`src/rtl/decode_stage_pkg.sv`:
```
// Shared definitions for the decode stage: widths, opcodes, field positions,
// FSM encoding and the ID/EX latch payload.
package decode_stage_pkg;

  localparam int unsigned NREGS = 16;
  localparam int unsigned DW    = 16;
  localparam int unsigned AW    = 4;
  localparam int unsigned OPW   = 4;

  // Instruction field positions
  localparam int unsigned OP_LSB = 12;
  localparam int unsigned RD_LSB = 8;
  localparam int unsigned RS_LSB = 4;
  localparam int unsigned RT_LSB = 0;

  // Opcodes
  localparam logic [OPW-1:0] OP_NOP  = 4'h0;
  localparam logic [OPW-1:0] OP_ADD  = 4'h1;
  localparam logic [OPW-1:0] OP_SUB  = 4'h2;
  localparam logic [OPW-1:0] OP_AND  = 4'h3;
  localparam logic [OPW-1:0] OP_OR   = 4'h4;
  localparam logic [OPW-1:0] OP_ADDI = 4'h5;
  localparam logic [OPW-1:0] OP_LW   = 4'h6;
  localparam logic [OPW-1:0] OP_SW   = 4'h7;
  localparam logic [OPW-1:0] OP_BEQ  = 4'h8;
  localparam logic [OPW-1:0] OP_JMP  = 4'h9;
  localparam logic [OPW-1:0] OP_HALT = 4'hF;

  typedef enum logic {
    RUN    = 1'b0,
    HALTED = 1'b1
  } state_e;

  // ID/EX latch contents
  typedef struct packed {
    logic           valid;
    logic [OPW-1:0] opcode;
    logic [AW-1:0]  rd;
    logic [DW-1:0]  a_val;
    logic [DW-1:0]  b_val;
    logic [DW-1:0]  imm;
    logic [DW-1:0]  pc;
    logic           reg_write;
    logic           mem_read;
    logic           mem_write;
    logic           branch;
    logic           jump;
    logic           illegal;
  } idex_t;

  function automatic logic [DW-1:0] sext4(input logic [3:0] v);
    return {{(DW-4){v[3]}}, v};
  endfunction

  function automatic logic [DW-1:0] sext8(input logic [7:0] v);
    return {{(DW-8){v[7]}}, v};
  endfunction

endpackage

```
`src/rtl/decode_stage_register_file.sv`:
```
// 16x16 register file: two read ports, one write port, r0 hard-wired to zero,
// same-cycle write-to-read bypass, synchronous clear.
module decode_stage_register_file
  import decode_stage_pkg::*;
(
  input  logic          clk,
  input  logic          reset_n,
  input  logic [AW-1:0] ra_addr,
  input  logic [AW-1:0] rb_addr,
  output logic [DW-1:0] ra_data,
  output logic [DW-1:0] rb_data,
  input  logic          we,
  input  logic [AW-1:0] wa,
  input  logic [DW-1:0] wd
);

  logic [DW-1:0] mem [NREGS];

  // Storage: clear on reset, otherwise write any register except r0
  always_ff @(posedge clk) begin
    if (!reset_n) begin
      for (int i = 0; i < NREGS; i++) begin
        mem[i] <= '0;
      end
    end else if (we && (wa != '0)) begin
      mem[wa] <= wd;
    end
  end

  // Read port A with bypass of a same-cycle write
  always_comb begin
    ra_data = '0;
    if (ra_addr != '0) begin
      ra_data = (we && (wa == ra_addr)) ? wd : mem[ra_addr];
    end
  end

  // Read port B with bypass of a same-cycle write
  always_comb begin
    rb_data = '0;
    if (rb_addr != '0) begin
      rb_data = (we && (wa == rb_addr)) ? wd : mem[rb_addr];
    end
  end

endmodule

```
`src/rtl/decode_stage.sv`:
```
// Decode stage: instruction decode, register read, load-use stall, flush,
// RUN/HALTED control and the ID/EX pipeline latch.
module decode_stage
  import decode_stage_pkg::*;
(
  input  logic          clk,
  input  logic          reset_n,
  input  logic [DW-1:0] instruction,
  input  logic [DW-1:0] pc_in,
  input  logic          valid_in,
  input  logic          flush,
  input  logic          wb_en,
  input  logic [AW-1:0] wb_addr,
  input  logic [DW-1:0] wb_data,
  output logic          stall,
  output logic          halted,
  output logic          valid_out,
  output logic [3:0]    opcode_out,
  output logic [3:0]    rd_out,
  output logic [DW-1:0] a_val_out,
  output logic [DW-1:0] b_val_out,
  output logic [DW-1:0] imm_out,
  output logic [DW-1:0] pc_out,
  output logic          reg_write_out,
  output logic          mem_read_out,
  output logic          mem_write_out,
  output logic          branch_out,
  output logic          jump_out,
  output logic          illegal_out
);

  state_e         state;
  idex_t          idex;
  idex_t          dec;
  logic [OPW-1:0] op;
  logic [AW-1:0]  rd;
  logic [AW-1:0]  rs;
  logic [AW-1:0]  rt;
  logic [AW-1:0]  a_addr;
  logic [AW-1:0]  b_addr;
  logic           a_use;
  logic           b_use;
  logic [DW-1:0]  a_rd;
  logic [DW-1:0]  b_rd;
  logic           hazard;
  logic           bubble;

  assign op = instruction[OP_LSB +: OPW];
  assign rd = instruction[RD_LSB +: AW];
  assign rs = instruction[RS_LSB +: AW];
  assign rt = instruction[RT_LSB +: AW];

  decode_stage_register_file u_rf (
    .clk     (clk),
    .reset_n (reset_n),
    .ra_addr (a_addr),
    .rb_addr (b_addr),
    .ra_data (a_rd),
    .rb_data (b_rd),
    .we      (wb_en),
    .wa      (wb_addr),
    .wd      (wb_data)
  );

  // Operand routing: which register feeds each port, and whether it is used
  always_comb begin
    a_addr = '0;
    b_addr = '0;
    a_use  = 1'b0;
    b_use  = 1'b0;
    case (op)
      OP_ADD, OP_SUB, OP_AND, OP_OR: begin
        a_addr = rs; a_use = 1'b1;
        b_addr = rt; b_use = 1'b1;
      end
      OP_ADDI: begin
        a_addr = rd; a_use = 1'b1;
      end
      OP_LW: begin
        a_addr = rs; a_use = 1'b1;
      end
      OP_SW: begin
        a_addr = rs; a_use = 1'b1;
        b_addr = rd; b_use = 1'b1;
      end
      OP_BEQ: begin
        a_addr = rd; a_use = 1'b1;
        b_addr = rs; b_use = 1'b1;
      end
      default: ;
    endcase
  end

  // Decoded payload for the current instruction
  always_comb begin
    dec        = '0;
    dec.valid  = 1'b1;
    dec.opcode = op;
    dec.rd     = rd;
    dec.pc     = pc_in;
    dec.a_val  = a_use ? a_rd : '0;
    dec.b_val  = b_use ? b_rd : '0;
    case (op)
      OP_ADD, OP_SUB, OP_AND, OP_OR: dec.reg_write = 1'b1;
      OP_ADDI: begin
        dec.reg_write = 1'b1;
        dec.imm       = sext8(instruction[7:0]);
      end
      OP_LW: begin
        dec.reg_write = 1'b1;
        dec.mem_read  = 1'b1;
        dec.imm       = sext4(instruction[3:0]);
      end
      OP_SW: begin
        dec.mem_write = 1'b1;
        dec.imm       = sext4(instruction[3:0]);
      end
      OP_BEQ: begin
        dec.branch = 1'b1;
        dec.imm    = sext4(instruction[3:0]);
      end
      OP_JMP: begin
        dec.jump = 1'b1;
        dec.imm  = {pc_in[15:12], instruction[11:0]};
      end
      OP_NOP, OP_HALT: ;
      default: dec.illegal = 1'b1;
    endcase
  end

  // Load-use: the load in ID/EX targets a register this instruction reads
  assign hazard = valid_in && (state == RUN) && idex.valid && idex.mem_read &&
                  (idex.rd != '0) &&
                  ((a_use && (a_addr == idex.rd)) || (b_use && (b_addr == idex.rd)));

  assign stall  = (state == HALTED) || (hazard && !flush);
  assign bubble = (state == HALTED) || flush || !valid_in || hazard;

  // FSM and ID/EX latch
  always_ff @(posedge clk) begin
    if (!reset_n) begin
      state <= RUN;
      idex  <= '0;
    end else begin
      idex <= bubble ? idex_t'('0) : dec;
      if ((state == RUN) && !bubble && (op == OP_HALT)) begin
        state <= HALTED;
      end
    end
  end

  assign halted        = (state == HALTED);
  assign valid_out     = idex.valid;
  assign opcode_out    = idex.opcode;
  assign rd_out        = idex.rd;
  assign a_val_out     = idex.a_val;
  assign b_val_out     = idex.b_val;
  assign imm_out       = idex.imm;
  assign pc_out        = idex.pc;
  assign reg_write_out = idex.reg_write;
  assign mem_read_out  = idex.mem_read;
  assign mem_write_out = idex.mem_write;
  assign branch_out    = idex.branch;
  assign jump_out      = idex.jump;
  assign illegal_out   = idex.illegal;

endmodule

```
`config.mk`:
```
export PLATFORM = ihp-sg13g2
export DESIGN_NAME = decode_stage
export DESIGN_NICKNAME = d
export VERILOG_FILES = /design/src/rtl/decode_stage_pkg.sv /design/src/rtl/decode_stage_register_file.sv /design/src/rtl/decode_stage.sv
export SDC_FILE = /design/constraint.sdc
export NUM_CORES = 1
export LEC_CHECK = 0
export ABC_CLOCK_PERIOD_IN_PS = 2300
export BUFFER_PORTS_ARGS = -buffer_cell sg13g2_buf_4
export CORE_ASPECT_RATIO = 1.75
export CORE_MARGIN = 17
export CORE_UTILIZATION = 60
export CTS_CLUSTER_DIAMETER = 80
export DETAILED_ROUTE_END_ITERATION = 7
export PLACE_DENSITY = 0.94
export SLEW_MARGIN = 20
export SYNTH_ARGS = -nofsm -noshare
export SYNTH_HDL_FRONTEND = slang
export SYNTH_HIERARCHICAL = 1
export SYNTH_SLANG_ARGS = --single-unit
```
`constraint.sdc`:
```
create_clock -name clk -period 2.3 [get_ports clk]
set_clock_uncertainty 0.05 [all_clocks]
set_input_delay 0 -clock clk [delete_from_list [all_inputs] [get_ports clk]]
set_output_delay 0 -clock clk [all_outputs]
set_load 0.005 [all_outputs]
```
==> summary.md, run 1 <==
| Metric | Value |
|---|---|
| Top-count cell post-synth | nand2_1 |
| Max-Cap Viols | 0 |
| Arr. time, crit path | about 2.7 ns |
| Via count | 22,297 |
| Worst slew pin tran | about 0.73 ns |
| Total CTS buffers | between 40 and 50 |
| Worst Hold Class | primary input to flip-flop |
| YS warnings | 4 |
| Nets | 2,681 |
| CTS Buffer Depth | 3 |
| Overflow after GRT | 0 |
| Status | finished, violations left |
| DIE HEIGHT | 352 um |
| Layout cell share with drive strength beyond 1 | around an eighth |
| Antenna Violating Nets Remaining | 0 |
| Per-cell routed wire length | 48.7 um |
| H-Tree Depth | 3 |
| Die W | around 220 um |
| DIE AREA | between 70,000 and 80,000 sq um |
| Worst Setup End Kind | flip-flop |
| Violated checks | DRC, setup timing |
| Setup CP Type | primary input to flip-flop |
| TritonCTS clock tree | done |
| Final HPWL DP | about 65,000 um |
| Metal3 Routed Length | ~42,000 um |
| First DRT Iteration DRCs | around 3,500 |
| # clock sinks | 320 |
| Critical path fanouts, max | 8 |
| # setup viols final | 23 |
| Clk slew on worst S/H paths | ~0.030 ns |
| Number of global-route vias before repair | approximately 20,000 |
| Core area | about 57,000 sq um |
| Final Max Slew Viols | 0 |
| Final worst slack | -0.294 ns |
| Area contributors post-synth | dfrbpq_1 45%, nand2_1 12%, mux4_1 10%, o21ai_1 7.2%, buf_8 5.0% |
| Insertion delay of the later-clocked pin in the worst-skew pair | between 0.3 and 0.4 ns |
| Initial Util | between 60% and 70% |
| Most frequent cells after synthesis | 550 x nand2_1, 320 x dfrbpq_1, 275 x o21ai_1 |
| Cells after Synth | between 1,500 and 2,000 |
| Well tap count | 0 |
| Worst endpoint required time | between 2 and 2.5 ns |
| Yosys top cell by area | dfrbpq_1 |
| Fill count | between 1,500 and 2,000 |
| Largest net degree at the start of global routing | 9 |
| Peak Freq | ~390 MHz |
| Metal4 wire length | ~36,000 um |
| Area of the multi-input gates | between 15,000 and 20,000 sq um |
| Tcrit/Tclk final | 113% |
| Max_slew headroom | 71.1% |
| Via/cell ratio | around 8.5 |
| Setup WS pre-CTS | -0.135 ns |
| Leak Pwr | about 1400 nW |
| Placer Congestion | around 0.5 |
| Primary FF master, synth | dfrbpq_1 |
| DRT Pass-1 Iters | 8 |
| Initial antenna violation count | 0 |
| Ant diodes | 0 |
| Power density over the cells | between 300 and 400 nW/um^2 |
| Storage cell area | roughly 16,000 sq um |
| Total GRT Usage | between 10% and 20% |
| Ports | about 140 |
| Seq/Total Area, Yosys | 45.2% |
| CTS root buf | buf_16 |
| Tmin final | 2.59 ns |
| Final hold viol count | 0 |
| WL final | ~130,000 um |
| Final hold slack | approximately 0.034 ns |
| Yosys cell types | 38 |
| DRT Metal2 WL | 47,000 um |
| Synth Cell Area | 34,700 sq um |
| Synth-to-Final Area Change | 19.5% |
| Buffers on Ports | between 100 and 150 |
| # DRC | 4 |
| First-pass GRT wire length | about 170,000 um |
| Avg Cell Area, Syn | 17.4 sq um |
| Share of the synthesized area in the top cell type | between 40% and 50% |
| Worst vdd ir | roughly 9 mV |
| Max-fanout violation count | 0 |
| Critical path startpoint category | primary input |
| # rows | 83 |
| Final Util | between 70% and 80% |
| Post-synthesis register bit count | between 300 and 400 |
==> critical path, stage by stage <==
cell and delay (ns):
dlygate4sd3_1 0.35, buf_4 0.11, and2_1 0.11, a22oi_1 0.13
a21oi_2 0.17, or2_1 0.18, buf_2 0.18, buf_2 0.19
buf_2 0.18, mux4_1 0.30, nand2b_1 0.16, a221oi_1 0.37
nor3_2 0.13, nand2_1 0.08, nor3_1 0.06
==> power by group <==
part | switching [mW] | internal [mW]
logic | 0.820 | 0.613
registers | 0.0470 | 7.63
clock network | 1.90 | 3.10
==> layout make-up <==
cell class / instances / share of cell area (%)
tie cells: 320 / 5.61
repair buffers: 488 / 13.1
multi-input cells: 1408 / 37.6
inverters: 37 / 0.491
flip-flops and latches: 320 / 37.9
clock buffers: 49 / 5.37
==> what timing repair did <==
action / 4_1_cts / 5_1_grt
endpoints found under the setup margin: 2 / 30
setup buffers: 3 / 4
hold endpoints to repair: 84 / 0
gates cloned: 0 / 0
pin swaps: 1 / 3
gates resized for setup: 0 / 38
hold buffers: 45 / 0
==> state kept, by name, indices dropped and copies added (netlist names) <==
| signal | count |
|---|---|
| a_val_out | 16 |
| b_val_out | 16 |
| branch_out | 1 |
| halted | 1 |
| illegal_out | 1 |
| imm_out | 16 |
| jump_out | 1 |
| mem_read_out | 1 |
| mem_write_out | 1 |
| opcode_out | 4 |
| pc_out | 16 |
| rd_out | 4 |
| reg_write_out | 1 |
| u_rf/mem | 240 |
| valid_out | 1 |
==> per-layer routing <==
metal	vias up	global-route usage, %	share of wire, %
Metal5	-	0.0279	1.5
Metal2	10133	48.8	37
Metal4	447	11.4	28
Metal3	3620	23.0	33
Metal1	8097	-	-
==> placed cells by master, fill, tap and decap left out, types with 2 or more instances in the layout <==
cell	n
buf_16	49
nand3_1	15
nor2b_1	38
nor2_1	44
dfrbpq_1	320
buf_4	153
nand3b_1	2
tiehi	320
xor2_1	4
buf_1	219
nor4_2	5
xnor2_1	6
nand4_1	2
buf_2	56
nor2b_2	4
dlygate4sd3_1	45
nor3_2	16
and3_2	2
inv_1	36
a21o_2	2
nor4_1	7
mux2_1	78
and2_1	24
nand2_1	550
or3_1	2
a21oi_2	2
a21oi_1	45
a221oi_1	17
and3_1	2
buf_8	15
o21ai_1	275
a22oi_1	17
or2_1	3
nor2_2	11
nand2b_1	25
mux4_1	93
nor3_1	114
==> cell families (layout without fill, tap and decap cells) <==
kind of cell | Yosys count | count (layout) | synth area share [%]
simple gates | 868 | 868 | 20.3
mux | 171 | 171 | 14.3
buf+inv | 260 | 574 | 9.94
other cells | 2 | 320 | 0.0419
xor+xnor | 10 | 10 | 0.419
flops | 320 | 320 | 45.2
compound gates | 359 | 359 | 9.78
==> path summary, 6_finish.rpt <==
check / from / end / slack (ns) / cells after the start
max reg2reg: halted / a_val_out[4] / 0.38 / 6
max: instruction[8] / b_val_out[10] / -0.29 / 15
min reg2reg: u_rf/mem[14][0] / u_rf/mem[14][0] / 0.27 / 2
min: wb_addr[2] / u_rf/mem[10][0] / 0.03 / 4
==> stage by stage <==
step / instance area, sq um / TNS, ns / std cells / total power, mW
2_1_floorplan: 37000 / 0 / 2308 / 8.60
3_3_place_gp: 38200 / 0 / 2520 / 8.81
3_5_place_dp: 38200 / -0.489 / 2521 / 8.85
4_1_cts: 41200 / 0 / 2618 / 13.7
5_1_grt: 41400 / -1.61 / 2622 / 14.2
6_report: 41400 / -3.00 / 2622 / 14.1
Note: power is estimated with default switching activity, not from simulation.
==> inputs of run 2 (changes only) <==
- CORE_UTILIZATION: 60 -> 55
- PLACE_DENSITY: 0.94 -> 0.88
==> summary.md, run 2 (synthesized netlist as in run 1, its figures left out) <==
| Metric | Value |
|---|---|
| Status | finished clean |
| Power density over the cells | 333 nW/um^2 |
| Layout cell share with drive strength beyond 1 | between 10% and 20% |
| Most common cell after layout, fill and taps aside | nand2_1 |
| Final HPWL DP | 61,300 um |
| Final hold slack | 0.0693 ns |
| DIE AREA | between 80,000 and 90,000 sq um |
| Placer Congestion | roughly 0.57 |
| Largest reg by FF count | u_rf/mem |
| Buffers on Ports | between 100 and 150 |
| Tmin final | ~2.3 ns |
| Number of global-route vias before repair | between 15,000 and 20,000 |
| Max reg flops | between 200 and 250 |
| Max-Cap Viols | 0 |
| Arr. time, crit path | ~2.3 ns |
| Synth-to-Final Area Change | 19.0% |
| TritonCTS clock tree | done |
| Slowest-stage cell, CP | dlygate4sd3_1 |
| H-Tree Depth | 3 |
| Overflow after GRT | 0 |
| Insertion delay of the later-clocked pin in the worst-skew pair | 0.28 ns |
| WL final | roughly 90,000 um |
| # setup viols final | 0 |
| Largest net degree at the start of global routing | 9 |
| Pwr Total | between 10 and 15 mW |
| Delay-heaviest family, CP | buffers and inverters |
| First-pass GRT wire length | 133,000 um |
| Tcrit/Tclk final | between 90 and 100% |
| Buf/Inv on CP | 4 |
| DRT Pass-1 Iters | 5 |
| Crit path largest cell delay | 0.39 ns |
| Max-fanout violation count | 0 |
| # rows | 87 |
| Via/cell ratio | slightly above 7 |
| Core area | roughly 62,000 sq um |
| Worst vdd ir | between 5 and 6 mV |
| Initial Util | a little under three fifths |
| CTS Buffer Depth | 3 |
| Critical path fanouts, max | 8 |
| Worst endpoint required time | 2.36 ns |
| Ports | around 140 |
| Finished Layout Cells | 2,624 |
| Setup TNS | 0 ns |
| DIE HEIGHT | about 370 um |
| Die W | roughly 220 um |
| Worst Setup End Kind | flip-flop |
| # DRC | 0 |
| # clock sinks | 320 |
| First DRT Iteration DRCs | just under 2,000 |
| Placed cell areas | around 38,000 sq um |
| Critical path startpoint category | primary input |
| Cell chain of the critical path | buf_4 -> dlygate4sd3_1 -> nor2b_2 -> a22oi_1 -> a21oi_2 -> or2_2 -> buf_2 -> buf_1 -> mux4_1 -> mux2_1 -> a221oi_1 -> nor3_2 -> nand2_1 -> nor3_1 |
| Initial antenna violation count | 0 |
| CTS root buf | buf_16 |
| Leak Pwr | approximately 1600 nW |
| Nets | between 2,000 and 3,000 |
| Clk slew on worst S/H paths | ~0.030 ns |
| Ant diodes | 0 |
| Per-cell routed wire length | 33.8 um |
| Final Max Slew Viols | 0 |
| Worst Hold Class | primary input to flip-flop |
| Peak Freq | ~440 MHz |
| Antenna Violating Nets Remaining | 0 |
| Most frequent cells in the layout | 550 x nand2_1, 320 x dfrbpq_1, 320 x tiehi |
| Post-Place Cells | 2,527 |
| Via count | roughly 19,000 |
| Total GRT Usage | between 10% and 20% |
| Total CTS buffers | 49 |
| Max_slew headroom | a little under three quarters |
| Worst slew pin tran | a little over 0.7 ns |
| Final hold viol count | 0 |
| Setup CP Type | primary input to flip-flop |
| Well tap count | 0 |
| Final instance area | just over 40,000 sq um |
-- run 2: cell types whose count changed in the layout (fill, tap and decap cells not counted), moves of 2 or more --
| cell | before | now |
|---|---|---|
| a21o_1 | 1 | 3 |
| nor3_2 | 16 | 13 |
| buf_8 | 15 | 10 |
| buf_2 | 56 | 28 |
| a21o_2 | 2 | 0 |
| buf_1 | 219 | 256 |
| buf_4 | 153 | 150 |
| nor3_1 | 114 | 117 |
-- run 2: per-stage QoR --
stage          utilization (%)  setup WS [ns]
6_report                  66.3         0.0200
5_1_grt                   66.3       -0.00623
4_1_cts                   66.2         0.0569
3_5_place_dp              61.5         0.0787
3_3_place_gp              61.5          0.165
2_1_floorplan                -          0.723
-- run 2: tightest hold or removal path: stages --
cell     delay [ns]
buf_4          0.08
buf_1          0.15
nand2_1        0.07
o21ai_1        0.05
-- run 2: what timing repair did --
item,in CTS,in global routing
setup buffers,0,2
hold buffers,46,0
gates resized for setup,0,3
endpoints found under the setup margin,0,16
hold endpoints to repair,100,0
-- run 2: power breakdown --
part	switching (mW)	internal, mW
logic	0.657	0.609
registers	0.0370	7.63
clock network	1.71	3.10
total	2.40	11.3
-- run 2: final cells by class --
type,instances,area (sq um)
fillers,2584,21000
flip-flops and latches,320,15700
multi-input cells,1408,15500
repair buffers,490,5280
tie cells,320,2320
clock buffers,49,2220
inverters,37,203
-- run 2: worst paths after layout --
kind         slack, ns       startpoint  depth (start not counted)        endpoint
max reg2reg       0.18           halted                         10      pc_out[12]
max               0.02  instruction[12]                         14   b_val_out[14]
min reg2reg       0.26   u_rf/mem[8][2]                          2  u_rf/mem[8][2]
min               0.07          reset_n                          4  u_rf/mem[2][1]
-- run 2: metal layers --
metal | wire length [um] | vias to the layer above | GRT usage [%]
Metal1 | - | 8114 | -
Metal2 | 43100 | 8643 | 39.9
Metal4 | 15100 | 38 | 3.66
Metal3 | 30400 | 1815 | 16.2
Metal5 | 187 | - | 0
